The PDK used here is IHP SG13G2 with a modified .lib file: the timing, capacitance and power values were changed, while the .lef, .gds and wire RC files are unchanged. All results below are for the modified .lib, and differ from what the original PDK gives.

### src/rtl/my_cpu_ctrl_if.sv
// Bundles the controller's instruction-memory, data-memory and ALU signals.
// master = controller side; slave = memories plus the combinational ALU.
interface my_cpu_ctrl_if;
    logic [15:0] inst;
    logic        inst_valid;
    logic        inst_ready;
    logic [14:0] pc;
    logic [15:0] in_m;
    logic        m_ready;
    logic [14:0] address_m;
    logic [15:0] out_m;
    logic        write_m;
    logic [15:0] alu_x;
    logic [15:0] alu_y;
    logic        zx, nx, zy, ny, f, no;
    logic [15:0] alu_out;
    logic        zr, ng;

    modport master (
        input  inst, inst_valid, in_m, m_ready, alu_out, zr, ng,
        output inst_ready, pc, address_m, out_m, write_m, alu_x, alu_y,
               zx, nx, zy, ny, f, no
    );

    modport slave (
        output inst, inst_valid, in_m, m_ready, alu_out, zr, ng,
        input  inst_ready, pc, address_m, out_m, write_m, alu_x, alu_y,
               zx, nx, zy, ny, f, no
    );
endinterface

### src/rtl/my_cpu_ctrl.sv
// Hack-style fetch/execute controller: holds A/D/PC/IR and steers an external ALU.
// Latency: 2 cycles per instruction (accept, retire), plus one per m_ready=0 cycle on memory ops.
// Backpressure: inst_ready only in FETCH; memory ops stall in EXEC until m_ready.
module my_cpu_ctrl (
    input  logic          clk,
    input  logic          reset,
    my_cpu_ctrl_if.master bus
);
    typedef enum logic {FETCH = 1'b0, EXEC = 1'b1} state_t;

    state_t      state, state_nxt;
    logic [15:0] a_q, d_q, ir_q;
    logic [14:0] pc_q;
    logic        is_c, needs_mem, retire, take;

    assign is_c      = (state == EXEC) && ir_q[15];
    assign needs_mem = is_c && (ir_q[12] || ir_q[3]);
    assign retire    = (state == EXEC) && (!needs_mem || bus.m_ready);
    assign take      = (ir_q[2] & bus.ng) | (ir_q[1] & bus.zr) |
                       (ir_q[0] & ~bus.ng & ~bus.zr);

    always_ff @(posedge clk) begin
        if (reset) state <= FETCH;
        else       state <= state_nxt;
    end

    always_comb begin
        state_nxt      = state;
        bus.inst_ready = 1'b0;
        bus.pc         = pc_q;
        bus.address_m  = a_q[14:0];
        bus.out_m      = bus.alu_out;
        bus.write_m    = 1'b0;
        bus.alu_x      = d_q;
        bus.alu_y      = a_q;
        {bus.zx, bus.nx, bus.zy, bus.ny, bus.f, bus.no} = 6'd0;
        case (state)
            FETCH: begin
                bus.inst_ready = 1'b1;
                if (bus.inst_valid) state_nxt = EXEC;
            end
            EXEC: begin
                if (is_c) begin
                    bus.write_m = ir_q[3];
                    bus.alu_y   = ir_q[12] ? bus.in_m : a_q;
                    {bus.zx, bus.nx, bus.zy, bus.ny, bus.f, bus.no} = ir_q[11:6];
                end
                if (retire) state_nxt = FETCH;
            end
            default: state_nxt = FETCH;
        endcase
    end

    // The jump target reads a_q before this edge's A writeback lands.
    always_ff @(posedge clk) begin
        if (reset) begin
            a_q  <= 16'd0;
            d_q  <= 16'd0;
            ir_q <= 16'd0;
            pc_q <= 15'd0;
        end else begin
            if (state == FETCH && bus.inst_valid) ir_q <= bus.inst;
            if (retire) begin
                if (!ir_q[15]) begin
                    a_q  <= {1'b0, ir_q[14:0]};
                    pc_q <= pc_q + 15'd1;
                end else begin
                    if (ir_q[5]) a_q <= bus.alu_out;
                    if (ir_q[4]) d_q <= bus.alu_out;
                    pc_q <= take ? a_q[14:0] : pc_q + 15'd1;
                end
            end
        end
    end
endmodule

### src/flat_wrapper.sv
// flat-port wrapper written by rule: the top's interface ports become plain ports
module my_cpu_ctrl_flat 
  (clk, reset, bus_inst, bus_inst_valid, bus_in_m, bus_m_ready, bus_alu_out, bus_zr, bus_ng, bus_inst_ready, bus_pc, bus_address_m, bus_out_m, bus_write_m, bus_alu_x, bus_alu_y, bus_zx, bus_nx, bus_zy, bus_ny, bus_f, bus_no);
  my_cpu_ctrl_if bus_i ();
  input  logic clk;
  input  logic reset;
  input wire logic [$bits(bus_i.inst)-1:0] bus_inst;
  input wire logic [$bits(bus_i.inst_valid)-1:0] bus_inst_valid;
  input wire logic [$bits(bus_i.in_m)-1:0] bus_in_m;
  input wire logic [$bits(bus_i.m_ready)-1:0] bus_m_ready;
  input wire logic [$bits(bus_i.alu_out)-1:0] bus_alu_out;
  input wire logic [$bits(bus_i.zr)-1:0] bus_zr;
  input wire logic [$bits(bus_i.ng)-1:0] bus_ng;
  output wire logic [$bits(bus_i.inst_ready)-1:0] bus_inst_ready;
  output wire logic [$bits(bus_i.pc)-1:0] bus_pc;
  output wire logic [$bits(bus_i.address_m)-1:0] bus_address_m;
  output wire logic [$bits(bus_i.out_m)-1:0] bus_out_m;
  output wire logic [$bits(bus_i.write_m)-1:0] bus_write_m;
  output wire logic [$bits(bus_i.alu_x)-1:0] bus_alu_x;
  output wire logic [$bits(bus_i.alu_y)-1:0] bus_alu_y;
  output wire logic [$bits(bus_i.zx)-1:0] bus_zx;
  output wire logic [$bits(bus_i.nx)-1:0] bus_nx;
  output wire logic [$bits(bus_i.zy)-1:0] bus_zy;
  output wire logic [$bits(bus_i.ny)-1:0] bus_ny;
  output wire logic [$bits(bus_i.f)-1:0] bus_f;
  output wire logic [$bits(bus_i.no)-1:0] bus_no;
  assign bus_i.inst = bus_inst;
  assign bus_i.inst_valid = bus_inst_valid;
  assign bus_i.in_m = bus_in_m;
  assign bus_i.m_ready = bus_m_ready;
  assign bus_i.alu_out = bus_alu_out;
  assign bus_i.zr = bus_zr;
  assign bus_i.ng = bus_ng;
  assign bus_inst_ready = bus_i.inst_ready;
  assign bus_pc = bus_i.pc;
  assign bus_address_m = bus_i.address_m;
  assign bus_out_m = bus_i.out_m;
  assign bus_write_m = bus_i.write_m;
  assign bus_alu_x = bus_i.alu_x;
  assign bus_alu_y = bus_i.alu_y;
  assign bus_zx = bus_i.zx;
  assign bus_nx = bus_i.nx;
  assign bus_zy = bus_i.zy;
  assign bus_ny = bus_i.ny;
  assign bus_f = bus_i.f;
  assign bus_no = bus_i.no;
  my_cpu_ctrl u_core (.clk(clk), .reset(reset), .bus(bus_i));
endmodule
### config.mk
export PLATFORM = ihp-sg13g2
export DESIGN_NAME = my_cpu_ctrl_flat
export DESIGN_NICKNAME = d
export VERILOG_FILES = /design/src/rtl/my_cpu_ctrl_if.sv /design/src/rtl/my_cpu_ctrl.sv /design/src/flat_wrapper.sv
export SDC_FILE = /design/constraint.sdc
export NUM_CORES = 1
export LEC_CHECK = 0
export BUFFER_PORTS_ARGS = -buffer_cell sg13g2_buf_2
export CAP_MARGIN = 20
export CELL_PAD_IN_SITES_DETAIL_PLACEMENT = 0
export CELL_PAD_IN_SITES_GLOBAL_PLACEMENT = 2
export CORE_AREA = 18 18 164 167
export DETAILED_ROUTE_END_ITERATION = 8
export DIE_AREA = 0 0 182 185
export LIB_FILES = /design/modified/sg13g2_stdcell_typ_1p20V_25C.lib
export PLACE_DENSITY_LB_ADDON = 0.1
export REMOVE_ABC_BUFFERS = 1
export SYNTH_ARGS = -nofsm -noshare
export SYNTH_HDL_FRONTEND = slang
export SYNTH_SLANG_ARGS = --single-unit
### constraint.sdc
create_clock -name clk -period 2.15 [get_ports clk]
set_input_delay 0.1075 -clock clk [delete_from_list [all_inputs] [get_ports clk]]
set_output_delay 0.1075 -clock clk [all_outputs]
set_load 0.03 [all_outputs]
### ihp-sg13g2_excerpts/config.mk
# Some lines of ihp-sg13g2/config.mk
# A value set with ?= is a default, which the design's own settings replace.
export DONT_USE_CELLS += \
sg13g2_lgcp_1 \
sg13g2_sighold \
sg13g2_slgcp_1 \
sg13g2_dfrbp_2
export IO_PLACER_V ?= Metal2
export IO_PLACER_H ?= Metal3
export MIN_ROUTING_LAYER    ?= Metal2
export MAX_ROUTING_LAYER    ?= Metal5
### ihp-sg13g2_excerpts/tech.lef
# Some lines of ihp-sg13g2/lef/sg13g2_tech.lef
LAYER Metal1
  TYPE ROUTING ;
  DIRECTION HORIZONTAL ;
  PITCH 0.42 ;
  WIDTH 0.16 ;
END Metal1
LAYER Metal2
  TYPE ROUTING ;
  DIRECTION VERTICAL ;
  PITCH 0.48 ;
  WIDTH 0.20 ;
END Metal2
LAYER Metal3
  TYPE ROUTING ;
  DIRECTION HORIZONTAL ;
  PITCH 0.42 ;
  WIDTH 0.20 ;
END Metal3
LAYER Metal4
  TYPE ROUTING ;
  DIRECTION VERTICAL ;
  PITCH 0.48 ;
  WIDTH 0.20 ;
END Metal4
LAYER Metal5
  TYPE ROUTING ;
  DIRECTION HORIZONTAL ;
  PITCH 0.42 ;
  WIDTH 0.20 ;
END Metal5
# Some lines of ihp-sg13g2/lef/sg13g2_stdcell.lef
SITE CoreSite
  CLASS CORE ;
  SIZE 0.48 BY 3.78 ;
END CoreSite
### ihp-sg13g2_excerpts/setRC.tcl
# Some lines of ihp-sg13g2/setRC.tcl
# kohm/um and pF/um, for estimates until the routed wires are extracted.
set_layer_rc -layer Metal2 -resistance 2.53519E-03 -capacitance 1.69121E-04
set_layer_rc -layer Metal3 -resistance 1.54329E-03 -capacitance 1.82832E-04
set_layer_rc -layer Metal4 -resistance 6.31424E-04 -capacitance 1.66454E-04
set_layer_rc -layer Metal5 -resistance 6.84051E-04 -capacitance 8.57431E-05
set_wire_rc -signal -resistance 2.07259E-03 -capacitance 1.73072E-04
set_wire_rc -clock -resistance 2.48603E-03 -capacitance 1.44812E-04
### ihp-sg13g2_excerpts/modified/cells.lib
/* modified .lib: these are not the original PDK's values */
/* Excerpt of the modified library that the flow read. It holds, for a selection of cell families,
   the type with the most instances after synthesis of run 1. It also covers part of the worst setup
   path after layout of run 1. Some of that path's arcs have their delay table, with only the index
   points near the path's slews and loads. Of an arc's conditions, only those that set its delay on
   the path are kept. The other tables are samples, cut to their first index points. Everything else
   is left out. */
/* /design/modified/sg13g2_stdcell_typ_1p20V_25C.lib (modified) */
library (sg13g2_stdcell_typ_1p20V_25C) {
  delay_model : table_lookup;
  capacitive_load_unit (1,pf);
  leakage_power_unit : "1pW";
  time_unit : "1ns";
  voltage_unit : "1V";
  nom_voltage : 1.2;
  power_lut_template (POWER_7x7ds1) {
    variable_1 : input_transition_time;
    variable_2 : total_output_net_capacitance;
  }
  lu_table_template (TIMING_DELAY_7x7ds1) {
    variable_1 : input_net_transition;
    variable_2 : total_output_net_capacitance;
  }
  power_lut_template (passive_POWER_7x1ds1) {
    variable_1 : input_transition_time;
  }
  cell (sg13g2_a21oi_1) {
    area : 9.072;
    cell_leakage_power : 148.82;
    pin (Y) {
      direction : "output";
      function : "!((A1*A2)+B1)";
      max_capacitance : 0.3;
      timing () {
        related_pin : "A1";
        timing_sense : negative_unate;
        timing_type : combinational;
        cell_rise (TIMING_DELAY_7x7ds1) {
          index_1 ("0.0186, 0.0966");
          index_2 ("0.001, 0.0234");
          values ( \
            "0.0811546, 0.309156", \
            "0.125681, 0.36531" \
          );
        }
      }
    }
    pin (A1) {
      direction : "input";
      capacitance : 0.00385782;
    }
    pin (A2) {
      direction : "input";
      capacitance : 0.00390335;
    }
    pin (B1) {
      direction : "input";
      capacitance : 0.00368421;
    }
  }
  cell (sg13g2_and2_1) {
    area : 9.072;
    cell_leakage_power : 328.888;
    pin (X) {
      direction : "output";
      function : "(A*B)";
      max_capacitance : 0.3;
      timing () {
        related_pin : "A";
        timing_sense : positive_unate;
        timing_type : combinational;
        cell_rise (TIMING_DELAY_7x7ds1) {
          index_1 ("0.0186, 0.0966");
          index_2 ("0.001, 0.0234");
          values ( \
            "0.106739, 0.217482", \
            "0.158564, 0.270874" \
          );
        }
      }
    }
    pin (A) {
      direction : "input";
      capacitance : 0.00264426;
    }
    pin (B) {
      direction : "input";
      capacitance : 0.00263756;
    }
  }
  cell (sg13g2_buf_1) {
    area : 7.2576;
    cell_leakage_power : 206.293;
    pin (X) {
      direction : "output";
      function : "A";
      max_capacitance : 0.3;
    }
    pin (A) {
      direction : "input";
      capacitance : 0.00285187;
    }
  }
  cell (sg13g2_buf_8) {
    area : 23.5872;
    pin (X) {
      direction : "output";
      function : "A";
      max_capacitance : 2.4;
      timing () {
        related_pin : "A";
        timing_sense : positive_unate;
        timing_type : combinational;
        cell_rise (TIMING_DELAY_7x7ds1) {
          index_1 ("0.0186, 0.0966, 0.174");
          index_2 ("0.001, 0.1872");
          values ( \
            "0.110065, 0.253561", \
            "0.184547, 0.330359", \
            "0.233004, 0.382684" \
          );
        }
      }
    }
    pin (A) {
      direction : "input";
      capacitance : 0.0107929;
    }
  }
  cell (sg13g2_dfrbpq_1) {
    area : 48.9888;
    cell_leakage_power : 1015.93;
    pin (Q) {
      direction : "output";
      function : "IQ";
      max_capacitance : 0.3;
    }
    pin (CLK) {
      direction : "input";
      capacitance : 0.00254811;
      internal_power () {
        rise_power (passive_POWER_7x1ds1) {
          index_1 ("0.0186, 0.0966, 0.174");
          values ( \
            "0.00640714, 0.00618309, 0.0061984" \
          );
        }
      }
    }
    pin (D) {
      direction : "input";
      capacitance : 0.00130605;
    }
    pin (RESET_B) {
      direction : "input";
      capacitance : 0.00467973;
    }
    ff (IQ,IQN) {
      clear : "RESET_B'";
      clocked_on : "CLK";
      next_state : "D";
    }
  }
  cell (sg13g2_dfrbpq_2) {
    area : 50.8032;
    pin (Q) {
      direction : "output";
      function : "IQ";
      max_capacitance : 0.6;
      timing () {
        related_pin : "CLK";
        timing_sense : non_unate;
        timing_type : rising_edge;
        cell_rise (TIMING_DELAY_7x7ds1) {
          index_1 ("0.0186, 0.0966");
          index_2 ("0.001, 0.0468");
          values ( \
            "0.180877, 0.258385", \
            "0.22143, 0.298928" \
          );
        }
      }
    }
    pin (CLK) {
      direction : "input";
      capacitance : 0.00255674;
    }
    pin (D) {
      direction : "input";
      capacitance : 0.00130942;
    }
    pin (RESET_B) {
      direction : "input";
      capacitance : 0.00472026;
    }
    ff (IQ,IQN) {
      clear : "RESET_B'";
      clocked_on : "CLK";
      next_state : "D";
    }
  }
  cell (sg13g2_inv_1) {
    area : 5.4432;
    cell_leakage_power : 160.028;
    pin (Y) {
      direction : "output";
      function : "!(A)";
      max_capacitance : 0.3;
    }
    pin (A) {
      direction : "input";
      capacitance : 0.00346961;
    }
  }
  cell (sg13g2_inv_4) {
    area : 10.8864;
    pin (Y) {
      direction : "output";
      function : "!(A)";
      max_capacitance : 1.2;
      timing () {
        related_pin : "A";
        timing_sense : negative_unate;
        timing_type : combinational;
        cell_fall (TIMING_DELAY_7x7ds1) {
          index_1 ("0.0186, 0.0966, 0.174");
          index_2 ("0.001, 0.0936");
          values ( \
            "0.0217946, 0.0966332", \
            "0.0428536, 0.157687", \
            "0.0535114, 0.20318" \
          );
        }
      }
    }
    pin (A) {
      direction : "input";
      capacitance : 0.0135775;
    }
  }
  cell (sg13g2_mux2_1) {
    area : 18.144;
    cell_leakage_power : 426.166;
    pin (X) {
      direction : "output";
      function : "(!S*A0)+(S*A1)";
      max_capacitance : 0.3;
      timing () {
        related_pin : "S";
        timing_sense : negative_unate;
        timing_type : combinational;
        when : "(A0 * !A1)";
        cell_rise (TIMING_DELAY_7x7ds1) {
          index_1 ("0.0186, 0.0966, 0.174");
          index_2 ("0.001, 0.0234");
          values ( \
            "0.180277, 0.288294", \
            "0.232226, 0.340406", \
            "0.264534, 0.372673" \
          );
        }
      }
      internal_power () {
        related_pin : "S";
        rise_power (POWER_7x7ds1) {
          index_1 ("0.0186, 0.0966");
          index_2 ("0.001, 0.0234");
          values ( \
            "0.00580913, 0.00605272", \
            "0.00575068, 0.00598191" \
          );
        }
      }
    }
    pin (A0) {
      direction : "input";
      capacitance : 0.00264152;
    }
    pin (A1) {
      direction : "input";
      capacitance : 0.00274038;
    }
    pin (S) {
      direction : "input";
      capacitance : 0.00479779;
    }
  }
  cell (sg13g2_nand2_1) {
    area : 7.2576;
    cell_leakage_power : 108.869;
    pin (Y) {
      direction : "output";
      function : "!(A*B)";
      max_capacitance : 0.3;
      internal_power () {
        related_pin : "B";
        rise_power (POWER_7x7ds1) {
          index_1 ("0.0186, 0.0966, 0.174");
          index_2 ("0.001, 0.0234");
          values ( \
            "0.0015537, 0.00167122", \
            "0.00143219, 0.00156279", \
            "0.00152486, 0.00151367" \
          );
        }
      }
    }
    pin (A) {
      direction : "input";
      capacitance : 0.00265506;
    }
    pin (B) {
      direction : "input";
      capacitance : 0.00273987;
    }
  }
  cell (sg13g2_nand2_2) {
    area : 10.8864;
    pin (Y) {
      direction : "output";
      function : "!(A*B)";
      max_capacitance : 0.6;
      timing () {
        related_pin : "A";
        timing_sense : negative_unate;
        timing_type : combinational;
        cell_fall (TIMING_DELAY_7x7ds1) {
          index_1 ("0.0966, 0.174");
          index_2 ("0.001, 0.0468, 0.078");
          values ( \
            "0.0963551, 0.336372, 0.469638", \
            "0.11971, 0.407569, 0.54901" \
          );
        }
      }
    }
    pin (A) {
      direction : "input";
      capacitance : 0.00514429;
    }
    pin (B) {
      direction : "input";
      capacitance : 0.00525608;
    }
  }
  cell (sg13g2_nor2_1) {
    area : 7.2576;
    cell_leakage_power : 112.776;
    pin (Y) {
      direction : "output";
      function : "!(A+B)";
      max_capacitance : 0.3;
    }
    pin (A) {
      direction : "input";
      capacitance : 0.00416573;
    }
    pin (B) {
      direction : "input";
      capacitance : 0.00399911;
    }
  }
  cell (sg13g2_nor2_2) {
    area : 10.8864;
    pin (Y) {
      direction : "output";
      function : "!(A+B)";
      max_capacitance : 0.3;
      timing () {
        related_pin : "A";
        timing_sense : negative_unate;
        timing_type : combinational;
        cell_rise (TIMING_DELAY_7x7ds1) {
          index_1 ("0.0186, 0.0966, 0.174");
          index_2 ("0.001, 0.0234");
          values ( \
            "0.0681527, 0.183731", \
            "0.10852, 0.236834", \
            "0.129041, 0.278063" \
          );
        }
      }
    }
    pin (A) {
      direction : "input";
      capacitance : 0.00795055;
    }
    pin (B) {
      direction : "input";
      capacitance : 0.00767792;
    }
  }
  cell (sg13g2_o21ai_1) {
    area : 9.072;
    cell_leakage_power : 196.292;
    pin (Y) {
      direction : "output";
      function : "!((A1+A2)*B1)";
      max_capacitance : 0.3;
      timing () {
        related_pin : "A1";
        timing_sense : negative_unate;
        timing_type : combinational;
        cell_rise (TIMING_DELAY_7x7ds1) {
          index_1 ("0.0186, 0.0966");
          index_2 ("0.001, 0.0234");
          values ( \
            "0.102267, 0.342149", \
            "0.145883, 0.391729" \
          );
        }
      }
    }
    pin (A1) {
      direction : "input";
      capacitance : 0.00451788;
    }
    pin (A2) {
      direction : "input";
      capacitance : 0.0044764;
    }
    pin (B1) {
      direction : "input";
      capacitance : 0.0043009;
    }
  }
  cell (sg13g2_or2_1) {
    area : 9.072;
    cell_leakage_power : 166.598;
    pin (X) {
      direction : "output";
      function : "(A+B)";
      max_capacitance : 0.3;
      timing () {
        related_pin : "A";
        timing_sense : positive_unate;
        timing_type : combinational;
        cell_rise (TIMING_DELAY_7x7ds1) {
          index_1 ("0.0186, 0.0966, 0.174");
          index_2 ("0.001, 0.0234, 0.039");
          values ( \
            "0.0749677, 0.162714, 0.220479", \
            "0.124395, 0.212837, 0.270674", \
            "0.156271, 0.245869, 0.303651" \
          );
        }
      }
    }
    pin (A) {
      direction : "input";
      capacitance : 0.00249344;
    }
    pin (B) {
      direction : "input";
      capacitance : 0.00232009;
    }
  }
  cell (sg13g2_tiehi) {
    area : 7.2576;
    cell_leakage_power : 79.5506;
    pin (L_HI) {
      direction : "output";
      function : "1";
    }
  }
}
(results with the modified .lib)
# Word-level counts from Yosys, hierarchy flattened
# Cells that the tools add are included.
totals:
  register_bits: 64
  latchBits: 0
  ramBits: 0
  mem_bits_ro: 0
  in_bits: 54
  out_inout_bits: 86
  word_cells: 50
  memories: 0
op_classes:
  addsub: 1
  mul: 0
  div_mod_pow: 0
  order_cmp: 0
  eq_ne: 1
  shift: 0
  muxes: 25
  bitwise_logic: 9
  reduce_logical: 9
op_table:
  columns: ["operator", "count"]
  rows:
  - ["two-way mux 16 bit", 5]
  - ["two-way mux 15 bit", 2]
  - ["two-way mux 1 bit", 17]
  - ["adder 15 x 1 -> 15 bit (second input constant)", 1]
  - ["bitwise AND 1 bit", 4]
  - ["logical AND 1 bit", 4]
  - ["inverter 1 bit", 3]
  - ["AND reduction 3 bit", 1]
  - ["logical OR 1 bit", 2]
  - ["!= test 2 bit (second input constant)", 1]
  - ["bitwise OR 1 bit", 2]
  - ["case mux 1 bit (2 select lines)", 1]
  - ["AND reduction 2 bit", 1]
  - ["zero test 1 bit", 1]

# Depth between registers and ports, before layout
# Gate-level depths: netlist of run 1.
depth:
  ltp_word: 7
  mapped_depth: 8
  ltp_nobuf: 5

# Least setup slack after synthesis of run 1
# No wires, ideal clock.
synth_timing:
  kind: "register to register"
  startpoint: "register u_core.pc_q[5], in the netlist u_core.bus.pc[5]"
  endpoint: "register u_core.pc_q[12], in the netlist u_core.bus.pc[12]"
  arrival_ns: 2.016
  path_slack_ns: -0.023
  stages_incl_launch_ff: 6
  n_path_buf: 0
  synth_period_minus_slack_ns: 2.173
  cell_sequence: "dfrbpq_1 -> nand4_1 -> nor3_1 -> nand3b_1 -> mux2_1 -> o21ai_1"
synth_between:
  elab_chain_cells: 3
synth_lines:
  columns: ["element", "line", "rtl"]
  rows:
  - ["start, declared", "my_cpu_ctrl.sv:13", "logic [14:0] pc_q;"]
  - ["start signal, assigned", "my_cpu_ctrl.sv:66", "pc_q <= pc_q + 15'd1;"]
  - ["start signal, assigned", "my_cpu_ctrl.sv:70", "pc_q <= take ? a_q[14:0] : pc_q + 15'd1;"]
  - ["adder 15 x 1 -> 15 bit *", "my_cpu_ctrl.sv:66, my_cpu_ctrl.sv:70", null]
  - ["two-way mux 15 bit", "my_cpu_ctrl.sv:70", null]
  - ["two-way mux 15 bit *", "my_cpu_ctrl.sv:64", "if (!ir_q[15]) begin"]
# Mark *: on every way between the ends. The rest lies on a longest branch, timed or not.
# A chain may end at the register's enable or synchronous reset.

# Worst setup path after layout of run 1
layout_timing:
  startpoint: "register u_core.state"
  endpoint: "output port bus_alu_y[3]"
layout_between:
  elab_chain_cells: 3
layout_lines:
  columns: ["element", "line", "rtl"]
  rows:
  - ["start, declared", "my_cpu_ctrl.sv:11", "state_t state, state_nxt;"]
  - ["start signal, assigned", "my_cpu_ctrl.sv:24", "else state <= state_nxt;"]
  - ["logical AND 1 bit", "my_cpu_ctrl.sv:16", "assign is_c = (state == EXEC) && ir_q[15];"]
  - ["two-way mux 16 bit", "my_cpu_ctrl.sv:43", "if (is_c) begin"]
  - ["two-way mux 16 bit *", "my_cpu_ctrl.sv:37", "case (state)"]
  - ["end, declared", "flat_wrapper.sv:20", "output wire logic [$bits(bus_i.alu_y)-1:0] bus_alu_y;"]
# Marked as above.

# The excerpt's cells in the synthesized netlist of run 1
synth_cells_by_type:
  columns: ["lib_cell", "count", "total_area_um2"]
  rows:
  - ["nand2_1", 74, 537.1]
  - ["dfrbpq_1", 64, 3135.3]
  - ["a21oi_1", 51, 462.7]
  - ["buf_1", 51, 370.1]
  - ["nor2_1", 40, 290.3]
  - ["mux2_1", 34, 616.9]
  - ["o21ai_1", 28, 254.0]
  - ["inv_1", 19, 103.4]
  - ["and2_1", 10, 90.7]
  - ["or2_1", 3, 27.2]
  - ["buf_8", 1, 23.6]
  - ["nand2_2", 1, 10.9]
  - ["nor2_2", 1, 10.9]
  - ["tiehi", 1, 7.3]
  - ["other types (13)", 74, 761.7]
  - ["total", 452, 6702.0]

# Slew, load and delay along the final worst setup path of run 1
# Extracted parasitics: loads include the wires, and delays are computed at the effective capacitance, not at the whole load.
layout_path_start:
  kind: "register to output"
  launch_clk_at_ns: 0.7166
layout_arcs:
  columns: ["lib_cell", "arc", "edge_in_out", "wire_delay_in_ns", "in_slew_ns", "fanout", "load_pF", "cell_delay_ns", "t_out_ns"]
  rows:
  - ["dfrbpq_2", "CLK -> Q", "rise -> rise", 0.0000, 0.0723, 2, 0.0206, 0.2418, 0.9584]
  - ["inv_4", "A -> Y", "rise -> fall", 0.0002, 0.0582, 2, 0.0128, 0.0446, 1.0032]
  - ["nor2_2", "A -> Y", "fall -> rise", 0.0000, 0.0294, 2, 0.0122, 0.1326, 1.1358]
  - ["nand2_2", "A -> Y", "rise -> fall", 0.0001, 0.1162, 1, 0.0123, 0.1642, 1.3002]
  - ["buf_8", "A -> X", "fall -> fall", 0.0001, 0.1225, 3, 0.0667, 0.2596, 1.5599]
  - ["buf_16", "A -> X", "fall -> fall", 0.0020, 0.0829, 7, 0.0405, 0.1985, 1.7604]
  - ["mux2_1", "S -> X", "fall -> rise", 0.0005, 0.0498, 1, 0.0144, 0.2656, 2.0265]
  - ["buf_8", "A -> X", "rise -> rise", 0.0002, 0.1170, 1, 0.0351, 0.2240, 2.2507]
layout_path_end:
  arrival_ns: 2.2512
  t_required_ns: 2.0425
  path_slack_ns: -0.2087

(results with the modified .lib)
==> impl_metrics.tcl, run 1 <==
set metrics [dict create \
    status "complete, but fails checks" \
    violations "fanout limit, setup timing" \
    grt_overflow_total 0 \
    sw_frac_of_total_pct 23.5 \
    port-buffer-count 139 \
    hp-start "bus_inst_valid" \
    detailedPlacementHpwl_um 14600 \
    whs_endpoint "u_core.ir_q[7]$_SDFFE_PP0P_" \
    power.sequential.fraction_pct 32.6 \
    regToRegStartpoint "u_core.ir_q[0]$_SDFFE_PP0P_" \
    global_route_total_usage_across_every_layer_pct 7.39 \
    p_leak_nw 1110 \
    finalWeightedCongestion 0.546 \
    netSwitchingPower_w 0.000704 \
    dr.pass1.iters 4 \
    basic_gate_share_of_the_synthesized_area_counting_and_or_nand_and_nor_cells_pct 21.4 \
    p_clk_share_pct 54.4 \
    design.portCount 140 \
    yosys.cell_count.top_type "nand2_1" \
    ir_drop_v 0.00996 \
    crit_chain "inv_4 > nor2_2 > nand2_2 > buf_8 > buf_16 > mux2_1 > buf_8" \
    starting_drt_drc_count 143 \
    antenna_found_initial 0 \
    ctsRootBufferMaster "buf_8" \
    grt_pass1_wl_um 27600 \
    post_layout_nonfiller_instances 722 \
    cts_tree "done" \
    route.detailed.drc 0 \
    route.antenna.remaining_nets 0 \
    synth_xor_area_share_pct 0 \
    synthesis.area_mm2 0.00670 \
    synth_top_area_share_pct 46.8 \
    layout.cell_area.non_filler_mm2 0.0106 \
    detailedPlace.worstSlack_ps -275 \
    yosys-top-cells-count "nand2_1, dfrbpq_1, a21oi_1, buf_1, nor2_1" \
    core_region_area_mm2 0.0214 \
    drive_gt1_share_pct 30.2 \
    num-nets-final 778 \
    numCtsBuffers 17 \
    min_period_over_period_pct 110 \
    worst_clock_skew_ps 8.04 \
    finalCriticalPeriod_ps 2360 \
    post_synthesis_cell_count 452 \
    floorplan.die.width_um 182 \
    compound_cell_area_share_of_the_yosys_netlist_pct 13.7 \
    worstSetupEndpointType "output port" \
    via_count 3708 \
    synth_sequential_area_ratio_pct 46.8 \
    setup_violations 23 \
    hold_path_class "primary input to flop" \
    routedWlPerCell_um 25.2 \
    headroom_to_the_max_slew_limit_pct 78.8 \
    cpLargestDelayFamily "buffers and inverters" \
    worst_slack_setup_final_ps -209 \
    length_of_routed_metal3_wiring_um 8200 \
    die-area_mm2 0.0337 \
    core.rowCount 39 \
    reg2regPathDepth 7 \
    h-tree-depth 4 \
    r2r_setup_slack_ps 60 \
    chipHeight_um 185 \
    critical-path-max-stage-delay_ps 270 \
    total_instance_count_after_detailed_placement 657 \
    synth.area.top_cells "dfrbpq_1, mux2_1, nand2_1" \
    routed_wirelength_um 18200 \
    vias_per_cell 5.14 \
    largest_net_degree_at_the_start_of_global_routing 17 \
    worstPathBufferInverterCount 4 \
    combinational_family_with_the_most_area_after_synthesis "simple AND/OR/NAND/NOR gates" \
    fanout_violations 1 \
    critPathRequiredTime_ps 2040 \
    synth_largest_area_cell "dfrbpq_1" \
    kind_of_critical_path "flop to output port" \
    worstSkewPairLatency_ps 720 \
    internal_power_of_the_cells_w 0.00229 \
    postSynthRegisterBits 64 \
    critical_path.reg2reg.endpoint "u_core.bus.pc[6]$_SDFFE_PP0P_" \
    ys.warnings.count 1 \
    detail_route.wirelength.metal2_um 9810 \
    final-max-slew-violation-count 0 \
    grt_setup_unrepaired "yes" \
    hold-path-cell-count 4 \
    syn2layout_area_growth_pct 58.7 \
    worst_ep_arrival_time_ps 2250 \
    clock_sinks 64 \
    yosys-mux-area-fraction_pct 9.20 \
    crit_slowest_cell "mux2_1" \
    n_tap_cell 0 \
    path_max_fanout 7 \
    path_common_cell "buf_8" \
    clock.fmax_mhz 424 \
    clock_path_buffers 2 \
    postSynth.topFlopCell "dfrbpq_1" \
    power_density_mw_per_mm2 282 \
    first_global_vias 4055 \
    setup.worst_path.start_class "flop" \
    metal4_wirelength_um 168 \
    worst_pin_slew_ps 533 \
    number_of_distinct_library_cells_after_synthesis 27 \
    hold_viol_final 0 \
    floorplan.initialDensity_pct 31.3 \
    antenna_diodes 0 \
    cap_violations 0 \
    share_comb_of_total_power_pct 13.0 \
    syn_area_per_cell_um2 14.8 \
    dpl-instance-area_mm2 0.00853 \
    clock_transition_time_at_the_flip_flop_clock_pins_of_the_worst_setup_and_hold_paths_ps 70 \
]
==> power by group through the flow <==
stage	logic (W)	clock network [W]	registers (W)
after floorplan	0.000111	0	0.00101
after global placement	0.000302	0	0.000996
after detailed placement	0.000304	0	0.000997
after CTS	0.000370	0.00166	0.000976
after global routing	0.000423	0.00172	0.000979
final	0.000389	0.00163	0.000976
==> sequential cells by signal, indices dropped and copies added, names as in the netlist <==
name and flops:
u_core.a_q 16, u_core.bus.alu_x 16, u_core.bus.pc 15, u_core.ir_q 16
u_core.state 1
==> worst reg2reg max path, delay by kind of cell (launching register included) <==
kind | cells | stage delay [ps]
AO/OA/AOI/OAI | 3 | 680
buffers and inverters | 2 | 590
AND/OR/NAND/NOR | 2 | 400
flip-flops | 1 | 230
==> metal layers <==
metal | track usage (%) | vias up | share of wire [%]
Metal5 | 0 | - | 0.028
Metal4 | 0 | 2 | 0.92
Metal3 | 12.1 | 41 | 45
Metal2 | 18.2 | 1642 | 54
Metal1 | - | 2023 | -
==> per-stage QoR <==
stage	hold WS (ps)	utilization (%)	power [W]	TNS [ps]
finish	73.7	49.6	0.00300	-3720
global route	97.8	49.6	0.00312	-7550
CTS	74.0	47.5	0.00301	-3970
detailed placement	420	39.8	0.00130	-4470
global placement	410	39.8	0.00130	-3850
floorplan	178	-	0.00112	-31070
==> worst max path at each step <==
stage	startpoint	to	slack (ps)	cells past startpoint
floorplan	u_core.ir_q[15]$_SDFFE_PP0P_	u_core.bus.alu_x[0]$_SDFFE_PP0P_	-750	5
global placement	u_core.state$_SDFF_PP0_	u_core.bus.alu_x[14]$_SDFFE_PP0P_	-280	6
detailed placement	u_core.state$_SDFF_PP0_	u_core.bus.alu_x[14]$_SDFFE_PP0P_	-280	6
CTS	u_core.state$_SDFF_PP0_	bus_alu_y[3]	-210	7
global route	u_core.state$_SDFF_PP0_	bus_alu_y[2]	-360	7
finish	u_core.state$_SDFF_PP0_	bus_alu_y[3]	-210	7
==> cells in the final DEF (no fill, tap or decap) <==
master and count:
and3_2 1, or2_1 3, nand3b_1 3, nor4_2 1, or3_1 2, nor2b_1 7, buf_8 41, nor2_2 3
nand2_1 70, and2_1 9, and3_1 3, nand2b_1 5, nand2_2 5, tiehi 64, nor3_2 2, a21oi_2 4
nor3_1 14, dlygate4sd3_1 33, and2_2 1, buf_1 42, buf_2 131, o21ai_1 28, buf_16 18, dfrbpq_1 59
nand3_1 6, nor2_1 38, nand4_1 3, inv_4 2, buf_4 4, a22oi_1 10, dfrbpq_2 5, inv_1 17
a221oi_1 4, mux2_1 34, a21oi_1 47, a21o_1 3
==> layout make-up <==
class | count | area [µm²]
Inverter | 19 | 114
Fill cell | 1300 | 10800
Timing Repair Buffer | 252 | 3120
Clock buffer | 17 | 749
Multi-Input combinational cell | 306 | 3040
Tie cell | 64 | 464
Sequential cell | 64 | 3140
==> what timing repair did <==
action | 4_1_cts | 5_1_grt
pin swaps | 4 | 19
hold buffers | 33 | 0
setup endpoints to repair | 41 | 62
hold endpoints to repair | 42 | 0
setup buffers | 7 | 9
gates resized for setup | 35 | 53
==> kinds of logic after synthesis <==
logic type	Yosys count
flip-flops	64
other	1
AO/OA/AOI/OAI	96
multiplexers	34
AND/OR/NAND/NOR	176
buffers and inverters	81
(Power assumes the default switching activity.)
==> inputs of run 2 (changes only) <==
Settings changed: CELL_PAD_IN_SITES_GLOBAL_PLACEMENT 2 to 1, CORE_AREA 18 18 164 167 to 18 18 151 154, DIE_AREA 0 0 182 185 to 0 0 169 172, SKIP_LAST_GASP set to 1.
(results with the modified .lib)
==> run 2 against run 1 <==
Net effect: via count increased by 1.9%; clock power is 43% lower; critical endpoint is now bus_alu_y[14]; the flow still finishes with violations (fanout limit, setup timing); worst hold slack better by 220 ps; maximum frequency fell by 5.2%; critical path depth fell by 1; global-route usage is 0.85 points higher; critical path type unchanged.
==> impl_metrics.tcl, run 2 (synthesis results as in run 1) <==
set metrics [dict create \
    status "complete, but fails checks" \
    violations "fanout limit, setup timing" \
    cts_tree "done" \
    route.antenna.remaining_nets 0 \
    share_comb_of_total_power_pct 16.5 \
    finalCriticalPeriod_ps 2490 \
    vias_per_cell 5.27 \
    global_route_total_usage_across_every_layer_pct 8.25 \
    floorplan.initialDensity_pct 38.2 \
    clock_path_buffers 2 \
    finish.utilization_pct 57.5 \
    min_period_over_period_pct 116 \
    ctsRootBufferMaster "buf_4" \
    route.detailed.drc 0 \
    setup_violations 47 \
    critPathRequiredTime_ps 2040 \
    worstSkewPairLatency_ps 800 \
    worstSetupEndpointType "output port" \
    drive_gt1_share_pct 30.8 \
    hold_viol_final 0 \
    routedWlPerCell_um 24.8 \
    ir_drop_v 0.00600 \
    fin_setup_tns_ps -7700 \
    numCtsBuffers 17 \
    metal4_wirelength_um 315 \
    via_count 3777 \
    sw_frac_of_total_pct 25.4 \
    port-buffer-count 139 \
    detailedPlace.worstSlack_ps -123 \
    kind_of_critical_path "flop to output port" \
    n_tap_cell 0 \
    power_density_mw_per_mm2 227 \
    design.portCount 140 \
    syn2layout_area_growth_pct 50.3 \
    hold_ws_ps 292 \
    dpl-instance-area_mm2 0.00848 \
    length_of_routed_metal3_wiring_um 7600 \
    grt_setup_unrepaired "yes" \
    cap_violations 0 \
    grt_overflow_total 0 \
    worst_pin_slew_ps 554 \
    antenna_diodes 0 \
    p_clk_share_pct 40.9 \
    fanout_violations 1 \
    path_max_fanout 8 \
    detailedPlacementHpwl_um 13900 \
    largest_net_degree_at_the_start_of_global_routing 17 \
    num-nets-final 773 \
    worst_slack_setup_final_ps -339 \
    final_common_cell "buf_2" \
    antenna_found_initial 0 \
    grt_pass1_wl_um 26700 \
    starting_drt_drc_count 172 \
    power.sequential.fraction_pct 42.5 \
    clock_transition_time_at_the_flip_flop_clock_pins_of_the_worst_setup_and_hold_paths_ps 80 \
    detail_route.wirelength.metal2_um 9840 \
    h-tree-depth 4 \
    final-max-slew-violation-count 0 \
    headroom_to_the_max_slew_limit_pct 77.9 \
    clock.fmax_mhz 402 \
    worst_ep_arrival_time_ps 2380 \
    finalWeightedCongestion 0.541 \
    final.fill_count 989 \
    netSwitchingPower_w 0.000581 \
    chipHeight_um 172 \
    dr.pass1.iters 4 \
    commonest_non_fill_non_tap_cells_in_the_layout "buf_2, nand2_1, tiehi" \
    combined_area_of_the_multi_input_logic_cells_mm2 0.00308 \
    internal_power_of_the_cells_w 0.00171 \
    core.rowCount 35 \
    layout.cell_area.non_filler_mm2 0.0101 \
    first_global_vias 3925 \
    floorplan.die.width_um 169 \
    core_region_area_mm2 0.0175 \
    die-area_mm2 0.0291 \
    setup.worst_path.start_class "flop" \
    hold_path_class "primary input to flop" \
    worst_clock_skew_ps 7.22 \
    routed_wirelength_um 17800 \
    clock_sinks 64 \
    p_leak_nw 798 \
    sequential_cell_area_mm2 0.00314 \
]
-- run 2: cell count changes in the layout (fill, tap and decap cells not counted), moves of 2 or more --
cell / before / now
buf_16: 18 / 0
buf_2: 131 / 137
nand2_1: 70 / 64
nand2_2: 5 / 11
buf_8: 41 / 46
a21oi_1: 47 / 43
a21oi_2: 4 / 8
dfrbpq_1: 59 / 62
dfrbpq_2: 5 / 2
buf_1: 42 / 40
buf_4: 4 / 6
dlygate4sd3_1: 33 / 35
mux2_1: 34 / 32
mux2_2: 0 / 2
-- run 2: per-layer routing --
metal | part of all wire, % | track usage (%) | vias to the layer above
Metal3 | 43 | 12.6 | 64
Metal1 | - | - | 2003
Metal2 | 55 | 21.5 | 1710
Metal4 | 1.8 | 0.0803 | 0
Metal5 | 0 | 0 | -
-- run 2: path summary, 6_finish.rpt --
path	startpoint	end	slack (ps)	cells after the start
worst max-delay path	u_core.ir_q[15]$_SDFFE_PP0P_	bus_alu_y[14]	-340	6
worst min-delay path	bus_zr	u_core.bus.pc[14]$_SDFFE_PP0P_	290	5
worst max register to register	u_core.ir_q[15]$_SDFFE_PP0P_	u_core.bus.pc[0]$_SDFFE_PP0P_	-180	6
worst min register to register	u_core.ir_q[14]$_SDFFE_PP0P_	u_core.ir_q[14]$_SDFFE_PP0P_	440	2
-- run 2: critical path, cell delays in order, from the launching register on --
cell and delay [ps]:
dfrbpq_2 260, inv_4 50, nor2_2 110, nand2_2 300
buf_8 340, mux2_1 300, buf_8 230
-- run 2: cell type report --
class                   count  area share (%)
multi-input cells         306            30.6
flip-flops and latches     64            31.2
inverters                  19            1.13
tie cells                  64            4.61
clock buffers              17            3.89
repair buffers            247            28.6
-- run 2: timing repair --
action / in CTS / in global routing
setup buffers: 5 / 10
resized for setup: 32 / 45
endpoints found under the setup margin: 33 / 61
endpoints found under the hold margin: 52 / 0
pin swaps: 2 / 23
hold buffers: 35 / 0
-- run 2: per-stage QoR --
step	total power, W	instances
after floorplan	0.00112	453
after global placement	0.00129	650
after detailed placement	0.00129	650
after CTS	0.00229	707
after global routing	0.00240	717
final	0.00229	717
-- run 2: power groups by stage --
stage / sequential, W / combinational [W] / clock (W)
2_1_floorplan: 0.00101 / 0.000111 / 0
3_3_place_gp: 0.000997 / 0.000295 / 0
3_5_place_dp: 0.000999 / 0.000296 / 0
4_1_cts: 0.000974 / 0.000363 / 0.000957
5_1_grt: 0.000977 / 0.000409 / 0.00101
6_report: 0.000973 / 0.000378 / 0.000937
==> inputs of run 3 (changes only) <==
Settings changed: RECOVER_POWER set to 25.
(results with the modified .lib)
==> run 3 against run 2 <==
Net effect: the flow still finishes with violations (fanout limit, setup timing); routed wire length shrank 0.24%; critical path depth unchanged; setup slack improved by 0.94 ps; critical path type unchanged.
==> impl_metrics.tcl, run 3 (synthesis results as in run 1) <==
set metrics [dict create \
    status "complete, but fails checks" \
    violations "fanout limit, setup timing" \
    floorplan.initialDensity_pct 38.2 \
    core.rowCount 35 \
    regToRegStartpoint "u_core.ir_q[15]$_SDFFE_PP0P_" \
    power.total_w 0.00228 \
    die-area_mm2 0.0291 \
    worst_clock_skew_ps 7.21 \
    chipHeight_um 172 \
    p_leak_nw 797 \
    worst_slack_setup_final_ps -338 \
    drive_gt1_share_pct 27.9 \
    clock_sinks 64 \
    hold_viol_final 0 \
    fanout_violations 1 \
    detailedPlacementHpwl_um 13900 \
    cts_tree "done" \
    route.detailed.drc 0 \
    clock.fmax_mhz 402 \
    h-tree-depth 4 \
    ir_drop_v 0.00600 \
    commonest_non_fill_non_tap_cells_in_the_layout "buf_2, nand2_1, tiehi" \
    internal_power_of_the_cells_w 0.00170 \
    clock_path_buffers 2 \
    first_global_vias 3925 \
    starting_drt_drc_count 176 \
    hold_path_class "primary input to flop" \
    design.portCount 140 \
    cap_violations 0 \
    dr.pass1.iters 4 \
    core_region_area_mm2 0.0175 \
    sequential_cell_area_mm2 0.00314 \
    path_max_fanout 8 \
    hold-path-cell-count 5 \
    finalWeightedCongestion 0.541 \
    hp-start "bus_zr" \
    fin_setup_tns_ps -7570 \
    critical_path.reg2reg.endpoint "u_core.bus.pc[0]$_SDFFE_PP0P_" \
    grt_pass1_wl_um 26700 \
    port-buffer-count 139 \
    syn2layout_area_growth_pct 49.8 \
    r2r_setup_slack_ps -180 \
    global_route_total_usage_across_every_layer_pct 8.25 \
    grt_setup_unrepaired "yes" \
    critPathRequiredTime_ps 2040 \
    netSwitchingPower_w 0.000581 \
    final_common_cell "buf_2" \
    grt_overflow_total 0 \
    share_comb_of_total_power_pct 16.4 \
    largest_net_degree_at_the_start_of_global_routing 17 \
    finalCriticalPeriod_ps 2490 \
    min_period_over_period_pct 116 \
    num-nets-final 773 \
    vias_per_cell 5.22 \
    combined_area_of_the_multi_input_logic_cells_mm2 0.00308 \
    floorplan.die.width_um 169 \
    whs_endpoint "u_core.bus.pc[14]$_SDFFE_PP0P_" \
    setup.worst_path.start_class "flop" \
    final.fill_count 999 \
    metal4_wirelength_um 292 \
    sw_frac_of_total_pct 25.4 \
    ctsRootBufferMaster "buf_4" \
    final-max-slew-violation-count 0 \
    power.sequential.fraction_pct 42.6 \
    via_count 3744 \
    setup_violations 47 \
    worst_pin_slew_ps 548 \
    kind_of_critical_path "flop to output port" \
    length_of_routed_metal3_wiring_um 7590 \
    antenna_diodes 0 \
    worst_ep_arrival_time_ps 2380 \
    worstSetupEndpointType "output port" \
    clock_transition_time_at_the_flip_flop_clock_pins_of_the_worst_setup_and_hold_paths_ps 80 \
    reg2regPathDepth 6 \
    detailedPlace.worstSlack_ps -123 \
    routedWlPerCell_um 24.7 \
    route.antenna.remaining_nets 0 \
    n_tap_cell 0 \
    worstSkewPairLatency_ps 800 \
    power_density_mw_per_mm2 228 \
    headroom_to_the_max_slew_limit_pct 78.2 \
    detail_route.wirelength.metal2_um 9830 \
    p_clk_share_pct 41.0 \
    antenna_found_initial 0 \
    routed_wirelength_um 17700 \
    numCtsBuffers 17 \
]
-- run 3: how the worst max path moves through the flow --
stage                                 startpoint                                to  slack (ps)  depth (start not counted)
floorplan           u_core.ir_q[15]$_SDFFE_PP0P_  u_core.bus.alu_x[0]$_SDFFE_PP0P_        -750                          5
global placement    u_core.ir_q[15]$_SDFFE_PP0P_                      bus_alu_y[0]        -100                          6
detailed placement  u_core.ir_q[15]$_SDFFE_PP0P_                     bus_alu_y[14]        -120                          6
CTS                 u_core.ir_q[15]$_SDFFE_PP0P_                     bus_alu_y[14]        -350                          6
global route        u_core.ir_q[15]$_SDFFE_PP0P_                     bus_alu_y[14]        -500                          6
finish              u_core.ir_q[15]$_SDFFE_PP0P_                     bus_alu_y[14]        -340                          6
-- run 3: timing repair --
item | in CTS | in global routing
setup endpoints to repair | 33 | 61
gates resized for setup | 32 | 45
hold buffers | 35 | 0
setup buffers | 5 | 10
hold endpoints to repair | 52 | 0
cloned | 0 | 0
pin swaps | 2 | 23
-- run 3: critical path, cell delays in order, from the launching register on --
cell	delay, ps
dfrbpq_2	260
inv_4	50
nor2_2	110
nand2_2	300
buf_8	340
mux2_1	300
buf_8	230
-- run 3: layout make-up --
cell class	instances	area share, %
Multi-Input combinational cell	306	30.7
Tie cell	64	4.63
Sequential cell	64	31.3
Timing Repair Buffer	247	28.4
Clock buffer	17	3.90
Inverter	19	1.14
-- run 3: metrics by stage --
stage	std cells	cell area, µm²	utilization [%]	hold slack [ps]
after global placement	650	8480	48.4	411
after detailed placement	650	8480	48.4	420
after CTS	707	9720	55.5	274
final	717	10000	57.3	292
after global routing	717	10000	57.3	320
after floorplan	453	6680	-	178
-- run 3: power by group through the flow --
stage,clock [W],combinational [W],sequential [W]
after floorplan,0,0.000111,0.00101
after global placement,0,0.000295,0.000997
after detailed placement,0,0.000296,0.000999
after CTS,0.000957,0.000363,0.000974
after global routing,0.00101,0.000406,0.000977
final,0.000937,0.000375,0.000973
-- run 3: metal layers --
metal / share of wire (%) / track usage (%) / up-vias
Metal4: 1.6 / 0.0803 / 0
Metal2: 55 / 21.5 / 1679
Metal5: 0 / 0 / -
Metal1: - / - / 2003
Metal3: 43 / 12.6 / 62
